$ cat config.mk
export PLATFORM = asap7
export DESIGN_NAME = fft_bfly_stage
export DESIGN_NICKNAME = d
export VERILOG_FILES = /design/src/rtl/fft_bfly_stage.sv
export SDC_FILE = /design/constraint.sdc
export NUM_CORES = 2
export LEC_CHECK = 0
export BUFFER_PORTS_ARGS = -buffer_cell BUFx3_ASAP7_75t_R
export CAP_MARGIN = 20
export CORE_AREA = 1 1 41 41.2
export CORNER = WC
export DETAILED_ROUTE_END_ITERATION = 7
export DIE_AREA = 0 0 42 42.2
export GPL_TIMING_DRIVEN = 0
export HOLD_SLACK_MARGIN = 10.0
export PLACE_DENSITY = 0.69
export SETUP_SLACK_MARGIN = 15.0
export SYNTH_ARGS = -nofsm -noshare
export SYNTH_HDL_FRONTEND = slang
export SYNTH_SLANG_ARGS = --single-unit
$ cat constraint.sdc
# times in ps, capacitances in fF
create_clock -name clk -period 700 [get_ports clk]
set_input_delay 70 -clock clk [delete_from_list [all_inputs] [get_ports clk]]
set_output_delay 70 -clock clk [all_outputs]
set_load 3 [all_outputs]
$ cat src/rtl/fft_bfly_stage.sv
// fft_bfly_stage: radix-2 delay-feedback butterfly that sits after the
// 16-lane delay line of an FFT stage. Each beat in the compute half of a frame
// is paired with the beat D = MEM_DEPTH/16 valid beats earlier (presented on
// shift_data_*). The registered outputs are sum = delayed + current and
// diff = delayed - current.
// Optional build macro BFLY_SCALE_EN: results are halved with round-half-up
// and saturated to WIDTH bits. Without it, results are exact at WIDTH+1 bits.
module fft_bfly_stage #(
  parameter int WIDTH     = 9,
  parameter int MEM_DEPTH = 256,
`ifdef BFLY_SCALE_EN
  localparam int OUT_W    = WIDTH
`else
  localparam int OUT_W    = WIDTH + 1
`endif
) (
  input  logic                    clk,
  input  logic                    rstn,
  input  logic signed [WIDTH-1:0] din_re        [0:15],
  input  logic signed [WIDTH-1:0] din_im        [0:15],
  input  logic                    valid,
  input  logic signed [WIDTH-1:0] shift_data_re [0:15],
  input  logic signed [WIDTH-1:0] shift_data_im [0:15],
  input  logic                    sync_clr,
  output logic signed [OUT_W-1:0] sum_re        [0:15],
  output logic signed [OUT_W-1:0] sum_im        [0:15],
  output logic signed [OUT_W-1:0] diff_re       [0:15],
  output logic signed [OUT_W-1:0] diff_im       [0:15],
  output logic                    out_valid,
  output logic                    frame_last
);

  localparam int D     = MEM_DEPTH / 16;
  localparam int CNT_W = $clog2(2 * D);
  localparam logic [CNT_W-1:0] D_CNT    = CNT_W'(D);
  localparam logic [CNT_W-1:0] LAST_CNT = CNT_W'(2 * D - 1);

  logic [CNT_W-1:0]        beat_cnt_q,   beat_cnt_d;
  logic                    out_valid_q,  out_valid_d;
  logic                    frame_last_q, frame_last_d;
  logic signed [OUT_W-1:0] sum_re_q  [0:15], sum_re_d  [0:15];
  logic signed [OUT_W-1:0] sum_im_q  [0:15], sum_im_d  [0:15];
  logic signed [OUT_W-1:0] diff_re_q [0:15], diff_re_d [0:15];
  logic signed [OUT_W-1:0] diff_im_q [0:15], diff_im_d [0:15];

  // One-bit sign extension so the add/subtract can never overflow.
  function automatic logic signed [WIDTH:0] sext(input logic signed [WIDTH-1:0] x);
    return {x[WIDTH-1], x};
  endfunction

`ifdef BFLY_SCALE_EN
  // Halve with round-half-up, then clamp; only +2^(WIDTH-1) can fall out of range.
  function automatic logic signed [OUT_W-1:0] shape(input logic signed [WIDTH:0] x);
    logic signed [WIDTH+1:0] t;
    t = {x[WIDTH], x} + (WIDTH+2)'(1);
    t = t >>> 1;
    if (t[WIDTH+1:WIDTH-1] != {3{t[WIDTH+1]}})
      return {t[WIDTH+1], {(WIDTH-1){~t[WIDTH+1]}}};
    return t[WIDTH-1:0];
  endfunction
`else
  // Exact result: the sign-extended sum already fits OUT_W bits.
  function automatic logic signed [OUT_W-1:0] shape(input logic signed [WIDTH:0] x);
    return x;
  endfunction
`endif

  // Next-state: frame counter, output strobes and butterfly results (held otherwise).
  always_comb begin
    beat_cnt_d   = beat_cnt_q;
    out_valid_d  = 1'b0;
    frame_last_d = 1'b0;
    sum_re_d     = sum_re_q;
    sum_im_d     = sum_im_q;
    diff_re_d    = diff_re_q;
    diff_im_d    = diff_im_q;
    if (sync_clr) begin
      beat_cnt_d = '0;
    end else if (valid) begin
      beat_cnt_d = (beat_cnt_q == LAST_CNT) ? '0 : beat_cnt_q + 1'b1;
      if (beat_cnt_q >= D_CNT) begin
        out_valid_d  = 1'b1;
        frame_last_d = (beat_cnt_q == LAST_CNT);
        for (int k = 0; k < 16; k++) begin
          sum_re_d[k]  = shape(sext(shift_data_re[k]) + sext(din_re[k]));
          sum_im_d[k]  = shape(sext(shift_data_im[k]) + sext(din_im[k]));
          diff_re_d[k] = shape(sext(shift_data_re[k]) - sext(din_re[k]));
          diff_im_d[k] = shape(sext(shift_data_im[k]) - sext(din_im[k]));
        end
      end
    end
  end

  // State and output registers, cleared asynchronously by rstn.
  always_ff @(posedge clk or negedge rstn) begin
    if (!rstn) begin
      beat_cnt_q   <= '0;
      out_valid_q  <= 1'b0;
      frame_last_q <= 1'b0;
      sum_re_q     <= '{default: '0};
      sum_im_q     <= '{default: '0};
      diff_re_q    <= '{default: '0};
      diff_im_q    <= '{default: '0};
    end else begin
      beat_cnt_q   <= beat_cnt_d;
      out_valid_q  <= out_valid_d;
      frame_last_q <= frame_last_d;
      sum_re_q     <= sum_re_d;
      sum_im_q     <= sum_im_d;
      diff_re_q    <= diff_re_d;
      diff_im_q    <= diff_im_d;
    end
  end

  assign sum_re     = sum_re_q;
  assign sum_im     = sum_im_q;
  assign diff_re    = diff_re_q;
  assign diff_im    = diff_im_q;
  assign out_valid  = out_valid_q;
  assign frame_last = frame_last_q;

endmodule
$ cat asap7_excerpts/config.mk
# From asap7/config.mk (excerpt)
# The design's config.mk overrides what is set with ?=.
export DONT_USE_CELLS          = *x1p*_ASAP7* *xp*_ASAP7*
export DONT_USE_CELLS          += SDF* ICG*
export IO_PLACER_H             ?= M4
export IO_PLACER_V             ?= M5
export PLACE_DENSITY ?= 0.60
export MIN_ROUTING_LAYER       ?= M2
export MIN_CLK_ROUTING_LAYER   ?= M4
export MAX_ROUTING_LAYER       ?= M7
$ cat asap7_excerpts/tech.lef
# From asap7/lef/asap7_tech_1x_201209.lef (excerpt)
LAYER M1
  TYPE ROUTING ;
  DIRECTION VERTICAL ;
  PITCH 0.036 ;
  WIDTH 0.018 ;
END M1
LAYER M2
  TYPE ROUTING ;
  DIRECTION HORIZONTAL ;
  WIDTH 0.018 ;
  PITCH 0.045 0.036 ;
END M2
LAYER M3
  TYPE ROUTING ;
  DIRECTION VERTICAL ;
  PITCH 0.036 ;
  WIDTH 0.018 ;
END M3
LAYER M4
  TYPE ROUTING ;
  DIRECTION HORIZONTAL ;
  PITCH 0.048 ;
  WIDTH 0.024 ;
END M4
LAYER M5
  TYPE ROUTING ;
  DIRECTION VERTICAL ;
  PITCH 0.048 ;
  WIDTH 0.024 ;
END M5
LAYER M6
  TYPE ROUTING ;
  DIRECTION HORIZONTAL ;
  PITCH 0.064 ;
  WIDTH 0.032 ;
END M6
LAYER M7
  TYPE ROUTING ;
  DIRECTION VERTICAL ;
  PITCH 0.064 ;
  WIDTH 0.032 ;
  TYPE ROUTING ;
  DIRECTION VERTICAL ;
END M7
# From asap7/lef/asap7sc7p5t_28_R_1x_220121a.lef (excerpt)
SITE asap7sc7p5t
  CLASS CORE ;
  SIZE 0.054 BY 0.270 ;
END asap7sc7p5t
$ cat asap7_excerpts/setRC.tcl
# From asap7/setRC.tcl (excerpt)
# kohm/um and fF/um, for estimates until the routed wires are extracted.
set_layer_rc -layer M2 -resistance 4.62311E-02 -capacitance 1.84542E-01
set_layer_rc -layer M3 -resistance 3.63251E-02 -capacitance 1.53955E-01
set_layer_rc -layer M4 -resistance 2.03083E-02 -capacitance 1.89434E-01
set_layer_rc -layer M5 -resistance 1.93005E-02 -capacitance 1.71593E-01
set_layer_rc -layer M6 -resistance 1.18619E-02 -capacitance 1.76146E-01
set_layer_rc -layer M7 -resistance 1.25311E-02 -capacitance 1.47030E-01
set_wire_rc -signal -resistance 3.23151E-02 -capacitance 1.73323E-01
set_wire_rc -clock -resistance 5.13971E-02 -capacitance 1.44549E-01
$ cat asap7_excerpts/cells.lib
/* An excerpt, not the whole library; the values are those that the flow read. Cells: for some kinds
   of gate, the type with the most instances after synthesis. It also covers part of the worst setup
   path after layout. Some of that path's arcs have their delay table, in full. Where several tables
   fit an arc's edges, the slowest sets its delay; tables that set no delay on this path are left
   out. The other tables are samples, cut to their first index points. Units and nominal conditions,
   the same in each file, are given once. Everything else is left out. */
/* asap7/lib/NLDM/asap7sc7p5t_AO_RVT_SS_nldm_211120.lib.gz */
library (asap7sc7p5t_AO_RVT_SS_nldm_211120) {
  delay_model : table_lookup;
  capacitive_load_unit (1,ff);
  leakage_power_unit : "1pW";
  time_unit : "1ps";
  voltage_unit : "1V";
  nom_temperature : 100;
  nom_voltage : 0.63;
  operating_conditions (PVT_0P63V_100C) {
    process : 1;
    temperature : 100;
    voltage : 0.63;
  }
  cell (AO21x1_ASAP7_75t_R) {
    area : 0.08748;
    leakage_power () {
      value : 1595.57;
    }
    pin (Y) {
      direction : output;
      function : "(A1 * A2) + (B)";
    }
    pin (A1) {
      direction : input;
      capacitance : 0.514506;
    }
    pin (A2) {
      direction : input;
      capacitance : 0.528252;
    }
    pin (B) {
      direction : input;
      capacitance : 0.529141;
    }
  }
}
/* asap7/lib/NLDM/asap7sc7p5t_INVBUF_RVT_SS_nldm_220122.lib.gz */
library (asap7sc7p5t_INVBUF_RVT_SS_nldm_211120) {
  cell (INVx1_ASAP7_75t_R) {
    area : 0.04374;
    leakage_power () {
      value : 707.158;
    }
    pin (Y) {
      direction : output;
      function : "!A";
    }
    pin (A) {
      direction : input;
      capacitance : 0.578766;
    }
  }
}
/* asap7/lib/NLDM/asap7sc7p5t_OA_RVT_SS_nldm_211120.lib.gz */
library (asap7sc7p5t_OA_RVT_SS_nldm_211120) {
  lu_table_template (delay_template_7x7_x1) {
    variable_1 : input_net_transition;
    variable_2 : total_output_net_capacitance;
  }
  cell (OAI21x1_ASAP7_75t_R) {
    area : 0.11664;
    pin (Y) {
      direction : output;
      function : "(!A1 * !A2) + (!B)";
      timing () {
        related_pin : "B";
        timing_sense : negative_unate;
        timing_type : combinational;
        when : "(!A1 * A2)";
        cell_fall (delay_template_7x7_x1) {
          index_1 ("5, 10, 20, 40, 80, 160, 320");
          index_2 ("0.72, 1.44, 2.88, 5.76, 11.52, 23.04, 46.08");
          values ( \
            "11.4153, 14.6976, 21.1678, 33.7366, 58.9104, 109.034, 209.31", \
            "12.956, 16.2643, 22.6897, 35.372, 60.4675, 110.628, 210.918", \
            "16.2831, 19.6217, 26.0018, 38.6751, 63.8983, 114.026, 214.193", \
            "21.2404, 25.5968, 32.918, 45.6785, 70.674, 120.624, 220.797", \
            "27.8851, 33.9448, 43.7124, 59.3138, 84.8061, 134.846, 234.697", \
            "37.1255, 45.199, 58.4517, 79.5789, 112.051, 162.29, 262.003", \
            "50.0386, 60.8046, 78.3693, 106.97, 150.131, 216.462, 319.775" \
          );
        }
      }
    }
    pin (A1) {
      direction : input;
      capacitance : 1.02824;
    }
    pin (A2) {
      direction : input;
      capacitance : 0.874367;
    }
    pin (B) {
      direction : input;
      capacitance : 1.16756;
    }
  }
}
/* asap7/lib/NLDM/asap7sc7p5t_SEQ_RVT_SS_nldm_220123.lib */
library (asap7sc7p5t_SEQ_RVT_SS_nldm_220123) {
  lu_table_template (delay_template_7x7) {
    variable_1 : input_net_transition;
    variable_2 : total_output_net_capacitance;
  }
  power_lut_template (passive_power_template_7x1) {
    variable_1 : input_transition_time;
  }
  cell (DFFASRHQNx1_ASAP7_75t_R) {
    area : 0.37908;
    leakage_power () {
      value : 4004.39;
    }
    pin (QN) {
      direction : output;
      function : "IQN";
      timing () {
        related_pin : "CLK";
        timing_sense : non_unate;
        timing_type : rising_edge;
        cell_fall (delay_template_7x7) {
          index_1 ("5, 10, 20, 40, 80, 160, 320");
          index_2 ("0.72, 1.44, 2.88, 5.76, 11.52, 23.04, 46.08");
          values ( \
            "80.3453, 89.6984, 103.894, 124.444, 157.11, 215.258, 327.35", \
            "82.1774, 91.5516, 105.75, 126.286, 158.988, 217.08, 329.112", \
            "85.879, 95.2297, 109.433, 129.978, 162.66, 220.817, 332.963", \
            "92.7843, 102.134, 116.347, 136.878, 169.595, 227.733, 339.94", \
            "103.8, 113.186, 127.4, 147.952, 180.674, 238.76, 350.848", \
            "119.48, 128.851, 143.06, 163.615, 196.357, 254.443, 366.515", \
            "141.763, 151.05, 165.217, 185.76, 218.484, 276.574, 388.898" \
          );
        }
      }
    }
    pin (CLK) {
      direction : input;
      capacitance : 0.433982;
      internal_power () {
        when : "(!D * !RESETN * !SETN * !QN)";
        rise_power (passive_power_template_7x1) {
          index_1 ("5, 10");
          values ( \
            "0.212268, 0.210696" \
          );
        }
      }
    }
    pin (D) {
      direction : input;
      capacitance : 0.527811;
    }
    pin (RESETN) {
      direction : input;
      capacitance : 0.704025;
    }
    pin (SETN) {
      direction : input;
      capacitance : 1.02641;
    }
    ff (IQN,IQNN) {
      clear : "!SETN";
      clocked_on : "CLK";
      next_state : "!D";
      preset : "!RESETN";
    }
  }
}
/* asap7/lib/NLDM/asap7sc7p5t_SIMPLE_RVT_SS_nldm_211120.lib.gz */
library (asap7sc7p5t_SIMPLE_RVT_SS_nldm_211120) {
  cell (AND2x2_ASAP7_75t_R) {
    area : 0.08748;
    leakage_power () {
      value : 2258.46;
    }
    pin (Y) {
      direction : output;
      function : "(A * B)";
    }
    pin (A) {
      direction : input;
      capacitance : 0.447496;
    }
    pin (B) {
      direction : input;
      capacitance : 0.490388;
    }
  }
}
Use of the excerpt's cells after synthesis
{ "synth_cells_by_type": {"columns": ["cell_type", "n", "total_area_um2"], "rows": [
  ["INVx1", 1060, 46.364],
  ["DFFASRHQNx1", 615, 233.134],
  ["AND2x2", 492, 43.040],
  ["AO21x1", 428, 37.441],
  ["OAI21x1", 26, 3.033],
  ["types not in the excerpt (37)", 2830, 350.095],
  ["total", 5451, 713.108]
]} }

Slew, load and delay along the final worst setup path
Loads are pin plus wire capacitance. Wire resistance can move a delay away from a plain table lookup.
{ "layout_launch": {"path_type": "register to register", "launch_clock_arrival_ps": 147.9} }
{ "layout_path_arcs": {"columns": ["cell_type", "pins", "edges", "wire_delay_in_ps", "input_slew_ps", "load_cap_fF", "arc_delay_ps"], "rows": [
  ["DFFASRHQNx1", "CLK to QN", "rise to fall", 0.0, 22.6, 1.86, 100.3],
  ["OR3x1", "A to Y", "fall to fall", 0.1, 50.0, 3.08, 66.4],
  ["BUFx3", "A to Y", "fall to fall", 1.3, 43.8, 13.82, 58.5],
  ["INVx2", "A to Y", "fall to rise", 3.7, 58.7, 2.29, 26.8],
  ["BUFx3", "A to Y", "rise to rise", 0.1, 32.2, 13.40, 57.1],
  ["BUFx3", "A to Y", "rise to rise", 2.7, 73.5, 17.66, 76.7],
  ["BUFx4f", "A to Y", "rise to rise", 5.2, 96.5, 28.24, 84.6],
  ["OAI21x1", "B to Y", "rise to fall", 11.8, 120.9, 0.58, 31.2],
  ["BUFx2", "A to Y", "fall to fall", 0.0, 34.2, 0.58, 35.2],
  ["OA21x2", "B to Y", "fall to fall", 0.0, 11.1, 0.60, 24.4],
  ["BUFx2", "A to Y", "fall to fall", 0.0, 15.5, 0.71, 29.0]
]} }
{ "layout_path_end": {"t_arrival_ps": 763.0, "t_required_ps": 838.4, "slack_ps": 75.4} }

==> metrics.txt <==
status complete, no violations; Largest stage delay, worst path 100 ps; worst slew pin tran around 250 ps; largest net degree at the start of global routing 89; WP data arrival 763 ps; Clock Path Buffers 3; Synth top area share 0.327; Final Hold Fails 0; synthesis-stage register bit count 615; vias in the first global route 53329; area of the core about 1600 um^2; most frequent cells in the layout 1146 x BUFx3, 1060 x INVx1, 746 x BUFx2, 615 x DFFASRHQNx1, 615 x TIEHIx1; IO Count about 1200; drt drc 0; WL M3 12000 um; Max FO, Critical Path 10; Worst Setup SP beat_cnt_q[4]; Top FF cell, synth DFFASRHQNx1; final setup fails 0; final instance area a little over 900 um^2; worst path bufs/invs 7; largest area contributor in the netlist DFFASRHQNx1; clock slew at reported path FFs between 30 and 40 ps; worst-path cell chain OR3x1 > BUFx3 > INVx2 > BUFx3 > BUFx3 > BUFx4f > OAI21x1 > BUFx2 > OA21x2 > BUFx2; power density cells approximately 3000 nW/um^2; Worst slew margin 0.225; synthesis-to-layout area growth 27.3%; setup TNS 0 ps; commonest non-fill, non-tap cell in the layout BUFx3; WP depth 10; critical path capture point type flip-flop; CP most frequent cell BUFx3; Synth Cell Area 713 um^2; CTS tree done; Final Cycle Share 0.892; post-DP HPWL 21200 um; Die Wd 42 um; Vias ~61000; Post-synth ARST share 1.00; Initial Utilization 0.447; PortBufs ~1100; leakage between 9000 and 10000 nW; die height 42.2 um; FP Rows 148; Overflow after GRT 0; critical path class reg -> reg; maxcap violations 0; M2 wire length 8660 um; clock sinks 615; DRT Pass-1 Iters 5; peak supply drop 1.66 mV; CP delay by family, top buffers and inverters; RSZ-0062 raised after global routing no; layout cell share with drive strength beyond 1 0.525; sequential fraction of the synthesis area 0.327; die area 1770 um^2; vias per cell 7.53; non-filler cells, final 8142; postcts setup bufs 0; Slew Viols, Final 0; cts bufs inserted 42; CTS H-tree depth 2; Layout fillers 8649; syn_area_per_cell 0.131 um^2; R2R Path End sum_im[140]; Nets roughly 8400; DP Area 852 um^2; Post-CTS Hold Fix Bufs between 500 and 600; FF-to-FF Start beat_cnt_q[4]; Ys Warns 1; drt total wl 26700 um; Synth area leaders DFFASRHQNx1 33%, XNOR2x2 9.0%, MAJx2 7.3%; Worst Setup Start Kind flip-flop; final critical-path required period 625 ps; GRT Util Overall 0.174; Fmax 1.60 GHz; GPL Wtd Cong 0.639; Netlist cell types 42; n_diodes 0; Worst Reg-to-Reg Cells 10; HP Class in -> reg; FF-to-FF setup slack 75 ps; DP Cell Count 7555; global-route wire length before repair between 30000 and 40000 um; post-route ant nets 0; worst-skew pair later-pin latency approximately 150 ps; routed length per instance ~3.3 um; M4 wire len 4160 um; worst setup path end sum_im[140]; Detailed Route Iter0 Violations 1304; slowest CP cell DFFASRHQNx1; Mapped Cells 5451; Worst Path Required around 840 ps; Root Driver BUFx8; Setup Skew 15.3 ps
[flip-flops by register name, indices dropped and copies added (netlist names)]
register,flops
diff_re,144
sum_re,160
out_valid,1
frame_last,1
diff_im,155
sum_im,149
beat_cnt_q,5
[cells in the mapped netlist, types with 7 or more instances]
library cell  count
DFFASRHQNx1     615
XOR2x2           99
OAI21x1          26
OR3x1            19
AOI21x1          47
AO222x2          11
OA21x2          350
AND2x2          492
FAx1            128
AO31x2           44
XNOR2x2         401
OA22x2           13
XNOR2x1          23
OA222x2          12
MAJx2           398
AOI221x1         16
OAI22x1          25
BUFx2           235
AND3x1           50
NOR2x1           86
OR2x2           183
OA31x2           21
AO221x1          82
AO22x1           93
OA211x2          65
AOI22x1          11
INVx1          1060
AO32x1            7
AO21x1          428
BUFx3            37
AOI211x1          9
NAND2x1         342
[power breakdown]
group / leakage (nW) / switching (mW) / internal [mW]
Combinational: 8120 / 0.573 / 0.622
Sequential: 1420 / 0.0373 / 0.741
Clock: 379 / 0.334 / 0.396
[kinds of logic after synthesis]
group | count (synthesis) | share of synthesized area
fa+ha+maj | 526 | 0.110
compound gates | 1264 | 0.205
buf+inv | 1340 | 0.0950
simple gates | 1182 | 0.145
other cells | 1 | 0.0000613
xor+xnor | 523 | 0.118
flops | 615 | 0.327
[routing by layer]
layer,GRT usage,up-vias,share of wire
M7,0,-,0
M6,0.00171,4,0.0012
M5,0.0698,12,0.068
M4,0.0834,977,0.16
M3,0.332,5154,0.45
M2,0.375,34105,0.32
M1,-,21034,-
[through the flow]
stage          total power [mW]  utilization  setup slack [ps]  hold WS (ps)
6_report                   2.71        0.569              75.4          21.4
5_1_grt                    2.79        0.569              52.3          10.0
4_1_cts                    2.71        0.568              70.8          10.1
3_5_place_dp               1.93        0.534              15.8          83.1
3_3_place_gp               1.93        0.531              -850          81.8
2_1_floorplan              1.58            -              90.4          41.8
[how the worst min path moves through the flow]
| stage | startpoint | end | slack, ps | cells past startpoint |
|---|---|---|---|---|
| floorplan | rstn | beat_cnt_q[0] | 42 | 0 |
| global placement | diff_re[153] | diff_re[153] | 82 | 1 |
| detailed placement | sum_im[73] | sum_im[73] | 83 | 1 |
| CTS | shift_data_re[3] | diff_re[4] | 10 | 5 |
| global route | din_re[62] | sum_re[68] | 10 | 5 |
| finish | shift_data_im[43] | sum_im[47] | 21 | 5 |
[worst register-to-register path, stage delays in order (launching register included)]
cell	delay, ps
DFFASRHQNx1	100
OR3x1	67
BUFx3	60
INVx2	30
BUFx3	57
BUFx3	79
BUFx4f	90
OAI21x1	43
BUFx2	35
OA21x2	24
BUFx2	29
[area by class of cell]
cell class | instances | area (um^2) | area share
clock inverter | 17 | 2.22 | 0.00244
timing repair buffer | 1629 | 138 | 0.153
tie | 615 | 26.9 | 0.0296
buffer | 279 | 21.3 | 0.0235
multi-input combinational | 3495 | 412 | 0.454
inverter | 1061 | 46.4 | 0.0511
tap | 371 | 10.8 | 0.0119
sequential | 615 | 233 | 0.257
clock buffer | 60 | 16.4 | 0.0181
(Power assumes the default switching activity.)
